$ cat config.mk
export PLATFORM = ihp-sg13g2
export DESIGN_NAME = sample_packetizer
export DESIGN_NICKNAME = d
export VERILOG_FILES = /design/src/rtl/acoustics_pkg.sv /design/src/rtl/sync_fifo.sv /design/src/rtl/sample_packetizer.sv
export SDC_FILE = /design/constraint.sdc
export NUM_CORES = 1
export LEC_CHECK = 0
export BUFFER_PORTS_ARGS = -buffer_cell sg13g2_buf_2
export CORE_AREA = 35 35 380 297
export DETAILED_ROUTE_END_ITERATION = 10
export DIE_AREA = 0 0 415 332
export MAX_ROUTING_LAYER = Metal4
export PLACE_DENSITY = 0.66
export RECOVER_POWER = 25
export SLEW_MARGIN = 15
export SYNTH_ARGS = -nofsm -noshare
export SYNTH_HDL_FRONTEND = slang
export SYNTH_SLANG_ARGS = --single-unit
$ cat constraint.sdc
create_clock -name clk -period 1.9 [get_ports clk]
set_clock_uncertainty 0.2 [all_clocks]
set_input_delay 0.38 -clock clk [delete_from_list [all_inputs] [get_ports clk]]
set_output_delay 0.38 -clock clk [all_outputs]
set_load 0.005 [all_outputs]
$ cat src/rtl/acoustics_pkg.sv
// Shared types and constants for the ADC sample packetizer.
// Frame layout: header, four channel-tagged 12-bit samples split hi/lo, XOR checksum.
package acoustics_pkg;

  typedef enum logic [1:0] {IDLE, LOAD, SEND, WAIT} state_e;

  localparam logic [7:0] CMD_START      = 8'h53;
  localparam logic [7:0] CMD_STOP       = 8'h50;
  localparam int         FRAME_BYTES    = 10;
  localparam logic [7:0] DEFAULT_HEADER = 8'hA5;

  typedef struct packed {
    logic [11:0] ch1;
    logic [11:0] ch2;
    logic [11:0] ch3;
    logic [11:0] ch4;
  } frame_t;

  // Byte idx of the serialised frame; any idx past the payload returns the checksum.
  function automatic logic [7:0] frame_byte(input frame_t f, input logic [3:0] idx,
                                            input logic [7:0] hdr);
    logic [7:0] b [FRAME_BYTES-1];
    logic [7:0] cks;
    b[0] = hdr;
    b[1] = {4'h1, f.ch1[11:8]};
    b[2] = f.ch1[7:0];
    b[3] = {4'h2, f.ch2[11:8]};
    b[4] = f.ch2[7:0];
    b[5] = {4'h3, f.ch3[11:8]};
    b[6] = f.ch3[7:0];
    b[7] = {4'h4, f.ch4[11:8]};
    b[8] = f.ch4[7:0];
    cks = 8'h00;
    for (int i = 0; i < FRAME_BYTES - 1; i++) begin
      cks = cks ^ b[i];
    end
    return (idx >= 4'(FRAME_BYTES - 1)) ? cks : b[idx];
  endfunction

endpackage

$ cat src/rtl/sync_fifo.sv
// Single-clock show-ahead FIFO; pop_data is valid combinationally while !empty.
// Push is refused when full unless a pop happens in the same cycle.
module sync_fifo #(
  parameter int WIDTH = 48,
  parameter int DEPTH = 8,
  localparam int PTR_W = $clog2(DEPTH),
  localparam int CNT_W = PTR_W + 1
) (
  input  logic             clk,
  input  logic             reset_b,
  input  logic             push,
  input  logic [WIDTH-1:0] push_data,
  input  logic             pop,
  output logic [WIDTH-1:0] pop_data,
  output logic             full,
  output logic             empty,
  output logic [CNT_W-1:0] count
);

  logic [WIDTH-1:0] mem [DEPTH];
  logic [PTR_W-1:0] wr_ptr_q, wr_ptr_d;
  logic [PTR_W-1:0] rd_ptr_q, rd_ptr_d;
  logic [CNT_W-1:0] count_q, count_d;
  logic             wr_en, rd_en;

  assign full     = (count_q == CNT_W'(DEPTH));
  assign empty    = (count_q == '0);
  assign count    = count_q;
  assign pop_data = mem[rd_ptr_q];

  assign rd_en = pop && !empty;
  assign wr_en = push && (!full || rd_en);

  always_comb begin
    wr_ptr_d = wr_ptr_q;
    rd_ptr_d = rd_ptr_q;
    count_d  = count_q;
    if (wr_en) wr_ptr_d = wr_ptr_q + PTR_W'(1);
    if (rd_en) rd_ptr_d = rd_ptr_q + PTR_W'(1);
    if (wr_en && !rd_en)      count_d = count_q + CNT_W'(1);
    else if (!wr_en && rd_en) count_d = count_q - CNT_W'(1);
  end

  always_ff @(posedge clk or negedge reset_b) begin
    if (!reset_b) begin
      wr_ptr_q <= '0;
      rd_ptr_q <= '0;
      count_q  <= '0;
    end else begin
      wr_ptr_q <= wr_ptr_d;
      rd_ptr_q <= rd_ptr_d;
      count_q  <= count_d;
    end
  end

  // Storage needs no reset: the pointers define what is valid.
  always_ff @(posedge clk) begin
    if (wr_en) mem[wr_ptr_q] <= push_data;
  end

endmodule

$ cat src/rtl/sample_packetizer.sv
// Buffers 4-channel ADC frames and serialises each as 10 UART bytes; first tx_send 3 cycles after capture.
// Waits for tx_ready low-then-high between bytes; drops samples (sticky overflow) when the FIFO is full.
module sample_packetizer
  import acoustics_pkg::*;
#(
  parameter int         FIFO_DEPTH = 8,
  parameter logic [7:0] HEADER     = DEFAULT_HEADER
) (
  input  logic        clk,
  input  logic        reset_b,
  input  logic        sample_valid,
  input  logic [11:0] ch1,
  input  logic [11:0] ch2,
  input  logic [11:0] ch3,
  input  logic [11:0] ch4,
  input  logic        rx_ready,
  input  logic [7:0]  rx_data,
  input  logic        tx_ready,
  output logic        tx_send,
  output logic [7:0]  tx_byte,
  output logic        data_logging,
  output logic        overflow,
  output logic [4:0]  fifo_level
);

  localparam int CNT_W = $clog2(FIFO_DEPTH) + 1;

  if (FIFO_DEPTH < 2 || FIFO_DEPTH > 16 || (FIFO_DEPTH & (FIFO_DEPTH - 1)) != 0) begin : g_bad_depth
    $error("FIFO_DEPTH must be a power of 2 between 2 and 16");
  end

  state_e      state_q, state_d;
  logic [3:0]  idx_q, idx_d;
  logic        seen_low_q, seen_low_d;
  frame_t      frame_q, frame_d;
  logic        tx_send_q, tx_send_d;
  logic [7:0]  tx_byte_q, tx_byte_d;
  logic        logging_q, logging_d;
  logic        overflow_q, overflow_d;

  logic             push_req, pop;
  logic [47:0]      pop_data;
  logic             fifo_full, fifo_empty;
  logic [CNT_W-1:0] fifo_count;

  assign push_req = sample_valid && logging_q;
  assign pop      = (state_q == LOAD);

  sync_fifo #(
    .WIDTH (48),
    .DEPTH (FIFO_DEPTH)
  ) u_fifo (
    .clk       (clk),
    .reset_b   (reset_b),
    .push      (push_req),
    .push_data ({ch1, ch2, ch3, ch4}),
    .pop       (pop),
    .pop_data  (pop_data),
    .full      (fifo_full),
    .empty     (fifo_empty),
    .count     (fifo_count)
  );

  always_comb begin
    state_d    = state_q;
    idx_d      = idx_q;
    seen_low_d = seen_low_q;
    frame_d    = frame_q;
    tx_send_d  = 1'b0;
    tx_byte_d  = tx_byte_q;
    logging_d  = logging_q;
    overflow_d = overflow_q;

    if (rx_ready) begin
      if (rx_data == CMD_START) begin
        logging_d  = 1'b1;
        overflow_d = 1'b0;
      end else if (rx_data == CMD_STOP) begin
        logging_d = 1'b0;
      end
    end
    // A drop in the same cycle as 'S' still leaves overflow set.
    if (push_req && fifo_full && !pop) overflow_d = 1'b1;

    case (state_q)
      IDLE: if (!fifo_empty) state_d = LOAD;
      LOAD: begin
        frame_d = frame_t'(pop_data);
        idx_d   = 4'd0;
        state_d = SEND;
      end
      SEND: if (tx_ready) begin
        tx_send_d  = 1'b1;
        tx_byte_d  = frame_byte(frame_q, idx_q, HEADER);
        seen_low_d = 1'b0;
        state_d    = WAIT;
      end
      WAIT: begin
        if (!tx_ready) begin
          seen_low_d = 1'b1;
        end else if (seen_low_q) begin
          if (idx_q == 4'(FRAME_BYTES - 1)) begin
            state_d = IDLE;
          end else begin
            idx_d   = idx_q + 4'd1;
            state_d = SEND;
          end
        end
      end
      default: state_d = IDLE;
    endcase
  end

  always_ff @(posedge clk or negedge reset_b) begin
    if (!reset_b) begin
      state_q    <= IDLE;
      idx_q      <= 4'd0;
      seen_low_q <= 1'b0;
      frame_q    <= '0;
      tx_send_q  <= 1'b0;
      tx_byte_q  <= 8'h00;
      logging_q  <= 1'b0;
      overflow_q <= 1'b0;
    end else begin
      state_q    <= state_d;
      idx_q      <= idx_d;
      seen_low_q <= seen_low_d;
      frame_q    <= frame_d;
      tx_send_q  <= tx_send_d;
      tx_byte_q  <= tx_byte_d;
      logging_q  <= logging_d;
      overflow_q <= overflow_d;
    end
  end

  assign tx_send      = tx_send_q;
  assign tx_byte      = tx_byte_q;
  assign data_logging = logging_q;
  assign overflow     = overflow_q;
  assign fifo_level   = 5'(fifo_count);

endmodule

==> qor.txt, run 1 <==
status = finished with violations
failing checks = max-fanout violations
routed vias = 12.43k
fin nets = 2138
fmax = 0.5757 GHz
Die H = 332 µm
GP Congestion = 0.6150
Tap Count = 0
Cells after Synth = 1532
Arr. time, crit path = 1.73 ns
Antenna Violating Nets Remaining = 0
final hold violations = 0
Port-buffer cells = 75
Hold/Removal Path Class = in2reg
most common cell in the netlist = dfrbpq_1
register area = 22530 µm²
path length in cells of the critical path = 6
Setup TNS Final = 0 ns
TritonCTS clock tree = done
initial antenna violation count = 0
final WL = 69430 µm
Layout Utilization = 52.20%
# fillers = 4548
reg2reg start = u_fifo.rd_ptr_q[0]$_DFFE_PN0P_
leakage = 3001 nW
Cell Pwr Density = 847.0 nW/µm²
Skew-Pair Late Insertion Delay = 0.32 ns
Post-Syn Area = 39800 µm²
1st-iter DRT viols = 440
Syn-to-layout area delta = 16.19%
Seq cells post-synth = 460
CTS clock-pin slew for the worst setup and hold paths = 0.02 ns
wire length per cell = 33.35 µm
Worst VDD drop = 19840 µV
sequential element share of the synthesized area = 56.62%
largest net degree at the start of global routing = 17
Crit path max-delay family = buffers and inverters
core area = 88590 µm²
WP data required = 1.89 ns
post-CTS resize count = 0
Rel. slew slack = 85.18%
footprint of the multi-input gates = 14690 µm²
die area = 137800 µm²
fin. max-slew vios = 0
Root Buffer = buf_16
DRC Markers = 0
H-tree depth = 4
Crit Path Max Fanout = 8
Die Wd = 415 µm
placed wire-length estimate = 52710 µm
post-synth top area cell = dfrbpq_1
Min Hold Slack = 0.07146 ns
Syn Area/Cell = 25.98 µm²
r2r setup slk = 0.16 ns
1st-pass router iterations = 6
total power = 39.17 mW
Ys Warns = 1
Slowest-stage cell, CP = buf_1
GRT Residual Overflow = 0
Critical Path Source Type = flop
Final Setup Violations = 0
GRT Total Usage = 8.882%
WP buf/inv = 2
CP peak stage delay = 0.36 ns
FP Rows = 68
terminus of the critical flop-to-flop path = frame_q[1]$_DFFE_PN0P_
Crit. Startpoint = u_fifo.rd_ptr_q[0]$_DFFE_PN0P_
total CTS buffers = 75
Via density = 5.972
TritonCTS Sinks = 460
unrepaired setup endpoints after global routing = no
Critical Path End Type = flop
first-pass GRT wire length = 104800 µm
final instance area = 46250 µm²
final period demand of the worst path = 1.737 ns
Clock Path Buffers = 3
crit-path cells = buf_2 > buf_1 > mux4_1 > nor2b_1 > a21oi_1 > o21ai_1
Max-cap violations = 0
hold buffers post-CTS = 0
critical path type = reg2reg
Tcrit/Tclk final = 91.43%
share of layout cells above drive strength 1 = 10.81%
largest cells by area after synthesis = dfrbpq_1 57%, mux2_1 18%, mux4_1 9.4%
max-fanout violation count = 1
antenna cells = 0
Netlist cell types = 35
post-CTS setup buffers = 0
Worst-Margin Slew = 0.3716 ns
Worst setup endpoint = frame_q[1]$_DFFE_PN0P_
Placed Area = 42640 µm²
share of the synthesized area in the top cell type = 56.62%
Most used DFF post-synth = dfrbpq_1
vias in the first global route = 14.20k
worst reg-to-reg path cell count = 6
io pins = 77
synth cell count leaders = 460 x dfrbpq_1, 396 x mux2_1, 98 x mux4_1
Initial Util = 44.93%
-- metal layers --
metal / wire (µm) / GRT usage [%] / vias to the layer above
Metal5: 0 / - / -
Metal2: 33860 / 13.73 / 5660
Metal1: - / - / 6641
Metal3: 34570 / 12.10 / 132
Metal4: 992 / 0.06864 / 0
-- worst min path at each step --
stage / startpoint / end / slack [ns] / depth (start not counted)
floorplan: u_fifo.wr_ptr_q[0]$_DFFE_PN0P_ / u_fifo.wr_ptr_q[0]$_DFFE_PN0P_ / 0.07 / 1
global placement: u_fifo.wr_ptr_q[0]$_DFFE_PN0P_ / u_fifo.wr_ptr_q[0]$_DFFE_PN0P_ / 0.08 / 1
detailed placement: u_fifo.wr_ptr_q[0]$_DFFE_PN0P_ / u_fifo.wr_ptr_q[0]$_DFFE_PN0P_ / 0.09 / 1
CTS: rx_data[0] / data_logging$_DFFE_PN0P_ / 0.02 / 3
global route: rx_data[0] / data_logging$_DFFE_PN0P_ / 0.04 / 3
finish: rx_data[0] / data_logging$_DFFE_PN0P_ / 0.07 / 3
-- metrics by stage --
step                worst slack, ns  std cells
floorplan                    0.3446       1915
global placement            0.02032       1999
detailed placement          0.04338       2000
CTS                          0.1429       2082
global route                0.01848       2082
finish                       0.1628       2082
-- worst register-to-register path: stages, from the launching register on --
cell      delay, ns
dfrbpq_1       0.20
buf_2          0.21
buf_1          0.36
mux4_1         0.34
nor2b_1        0.09
a21oi_1        0.13
o21ai_1        0.08
-- report_power, final --
group          switching, mW  internal [mW]  total (mW)
Clock                   2.98           6.19        9.17
Combinational           3.32           5.51        8.82
Sequential              1.76           19.4        21.2
Total                   8.05           31.1        39.2
-- registers in the layout, indices dropped and copies added, names as in the netlist, 2 cells and up --
signal / cells
u_fifo.rd_ptr_q: 3
u_fifo.wr_ptr_q: 3
u_fifo.count: 4
u_fifo.mem: 384
tx_byte: 8
idx_q: 4
frame_q: 48
state_q: 2
-- final cells by class --
class / instances / area share [%]
flip-flops and latches: 460 / 48.73
repair buffers: 254 / 5.265
clock buffers: 81 / 7.945
tie cells: 385 / 6.042
inverters: 20 / 0.2393
multi-input cells: 881 / 31.76
clock inverters: 1 / 0.02354
-- logic make-up (layout without fill, tap and decap cells) --
group,Yosys count,after routing,synth area share [%]
muxes,494,494,27.43
DFF,460,460,56.62
buffers and inverters,189,356,6.450
and+or+nand+nor,185,185,4.043
AOI/OAI and AO/OA,156,156,3.742
xor gates and xnor gates,46,46,1.678
other,2,385,0.03647
-- placed cells by master, fill, tap and decap left out, types with 5 or more instances in the layout --
cell | Yosys | layout
dfrbpq_1 | 460 | 460
mux2_1 | 396 | 396
tiehi | 1 | 384
buf_1 | 89 | 119
mux4_1 | 98 | 98
buf_2 | 27 | 98
buf_16 | 19 | 81
o21ai_1 | 76 | 76
nand2_1 | 64 | 64
a21oi_1 | 59 | 59
nor2b_1 | 58 | 58
xnor2_1 | 42 | 42
buf_4 | 11 | 21
inv_1 | 18 | 19
buf_8 | 23 | 16
nor2_1 | 14 | 14
nor3_1 | 11 | 11
nand3_1 | 10 | 10
a22oi_1 | 8 | 8
a221oi_1 | 7 | 7
nand2b_1 | 6 | 6
a21o_1 | 6 | 6
nor3_2 | 5 | 5
No activity file was read; power rests on OpenSTA's default activity.
==> run 2: changes to the inputs <==
--- a/config.mk
+++ b/config.mk
@@ -6,11 +6,13 @@
 export NUM_CORES = 1
 export LEC_CHECK = 0
 export BUFFER_PORTS_ARGS = -buffer_cell sg13g2_buf_2
+export CELL_PAD_IN_SITES_DETAIL_PLACEMENT = 1
+export CELL_PAD_IN_SITES_GLOBAL_PLACEMENT = 2
 export CORE_AREA = 35 35 380 297
 export DETAILED_ROUTE_END_ITERATION = 10
 export DIE_AREA = 0 0 415 332
 export MAX_ROUTING_LAYER = Metal4
-export PLACE_DENSITY = 0.66
+export PLACE_DENSITY = 0.81
 export RECOVER_POWER = 25
 export SLEW_MARGIN = 15
 export SYNTH_ARGS = -nofsm -noshare
==> constraint.sdc (replaced) <==
create_clock -name clk -period 2 [get_ports clk]
set_clock_uncertainty 0.2 [all_clocks]
set_input_delay 0.4 -clock clk [delete_from_list [all_inputs] [get_ports clk]]
set_output_delay 0.4 -clock clk [all_outputs]
set_load 0.005 [all_outputs]
==> qor.txt, run 2 (same netlist as run 1, synthesis figures left out) <==
status = finished with violations
CTS clock-pin slew for the worst setup and hold paths = 0.02 ns
terminus of the critical flop-to-flop path = u_fifo.mem[7][40]$_DFFE_PP_
Placed Cells = 1995
path length in cells of the critical path = 7
worst reg-to-reg path cell count = 7
Tap Count = 0
largest net degree at the start of global routing = 17
1st-pass router iterations = 4
Tcrit/Tclk final = 89.63%
Rel. slew slack = 83.76%
Die Wd = 415 µm
Critical Path Source Type = flop
Arr. time, crit path = 1.79 ns
placed wire-length estimate = 55190 µm
share of layout cells above drive strength 1 = 10.54%
WP buf/inv = 2
GP Congestion = 0.6116
Hold/Removal Path Class = reg2reg
leakage = 2838 nW
Syn-to-layout area delta = 15.63%
unrepaired setup endpoints after global routing = no
reg2reg start = u_fifo.count[1]$_DFFE_PN0P_
Crit Path Max Fanout = 8
Final Setup Violations = 0
total power = 37.34 mW
DRC Markers = 0
final WL = 73750 µm
critical path type = reg2reg
r2r setup slk = 0.21 ns
Largest Register = u_fifo.mem
die area = 137800 µm²
Crit. Startpoint = u_fifo.count[1]$_DFFE_PN0P_
GRT Total Usage = 9.510%
failing checks = max-fanout violations
fin. max-slew vios = 0
Worst VDD drop = 18550 µV
post-CTS setup buffers = 0
hold buffers post-CTS = 0
Slowest-stage cell, CP = buf_2
max-fanout violation count = 1
crit-path cells = nor3_2 > nand3_1 > and3_2 > nand3_1 > buf_1 > buf_2 > mux2_1
H-tree depth = 4
Port-buffer cells = 75
first-pass GRT wire length = 111800 µm
CP peak stage delay = 0.25 ns
1st-iter DRT viols = 392
Crit path max-delay family = simple AND/OR/NAND/NOR gates
TritonCTS clock tree = done
GRT Residual Overflow = 0
FP Rows = 68
Initial Util = 44.93%
fmax = 0.5579 GHz
leading cell types in the layout, fill and taps excluded = 460 x dfrbpq_1, 396 x mux2_1, 384 x tiehi
Antenna Violating Nets Remaining = 0
Worst path most repeated cell = nand3_1
Via density = 6.045
TritonCTS Sinks = 460
Critical Path End Type = flop
final hold violations = 0
routed vias = 12.56k
Clock Path Buffers = 3
total CTS buffers = 75
Cell Pwr Density = 811.2 nW/µm²
post-route insts no fill = 2077
wire length per cell = 35.51 µm
WP data required = 2.00 ns
Largest register FFs = 384
fin nets = 2133
Die H = 332 µm
post-CTS resize count = 0
Worst-Margin Slew = 0.4073 ns
Skew-Pair Late Insertion Delay = 0.32 ns
most common cell after layout, fill and taps aside = dfrbpq_1
vias in the first global route = 14.59k
Max-cap violations = 0
io pins = 77
final period demand of the worst path = 1.793 ns
Root Buffer = buf_16
initial antenna violation count = 0
core area = 88590 µm²
antenna cells = 0
Worst setup endpoint = u_fifo.mem[7][40]$_DFFE_PP_
run 2: how the worst min path moves through the flow:
stage                                        start                             end  cells after the start
finish              u_fifo.wr_ptr_q[0]$_DFFE_PN0P_  u_fifo.wr_ptr_q[0]$_DFFE_PN0P_                      1
global route                            rx_data[0]        data_logging$_DFFE_PN0P_                      3
CTS                                     rx_data[0]        data_logging$_DFFE_PN0P_                      3
detailed placement  u_fifo.wr_ptr_q[0]$_DFFE_PN0P_  u_fifo.wr_ptr_q[0]$_DFFE_PN0P_                      1
global placement            tx_byte[6]$_DFFE_PN0P_          tx_byte[6]$_DFFE_PN0P_                      2
floorplan           u_fifo.wr_ptr_q[0]$_DFFE_PN0P_  u_fifo.wr_ptr_q[0]$_DFFE_PN0P_                      1
run 2: cell type report:
cell class              count  area, µm²
fillers                  5141      42560
flip-flops and latches    460      22530
multi-input cells         881      14680
clock buffers              81       3674
tie cells                 385       2794
repair buffers            249       2219
inverters                  20      110.7
clock inverters             1      10.89
run 2: metrics by stage:
stage	TNS, ns	worst slack [ns]	hold slack (ns)	instance area (µm²)	util (%)
global placement	0	0.003669	0.07744	42420	47.89
detailed placement	-0.1980	-0.02666	0.08262	42420	47.89
global route	0	0.01954	0.04307	46020	51.95
CTS	0	0.1153	0.03098	46110	52.05
finish	0	0.2074	0.08971	46020	51.95
floorplan	0	0.4246	0.06719	42580	-
run 2: power breakdown:
part | internal, mW | switching (mW)
Combinational | 5.17 | 3.25
Sequential | 18.4 | 1.71
Clock | 5.88 | 2.88
run 2: layer usage:
metal,share of wire (%),routed length (µm),global-route usage (%)
Metal5,0,0,-
Metal4,0.32,237,0
Metal3,49,36420,12.69
Metal2,50,37080,15.10
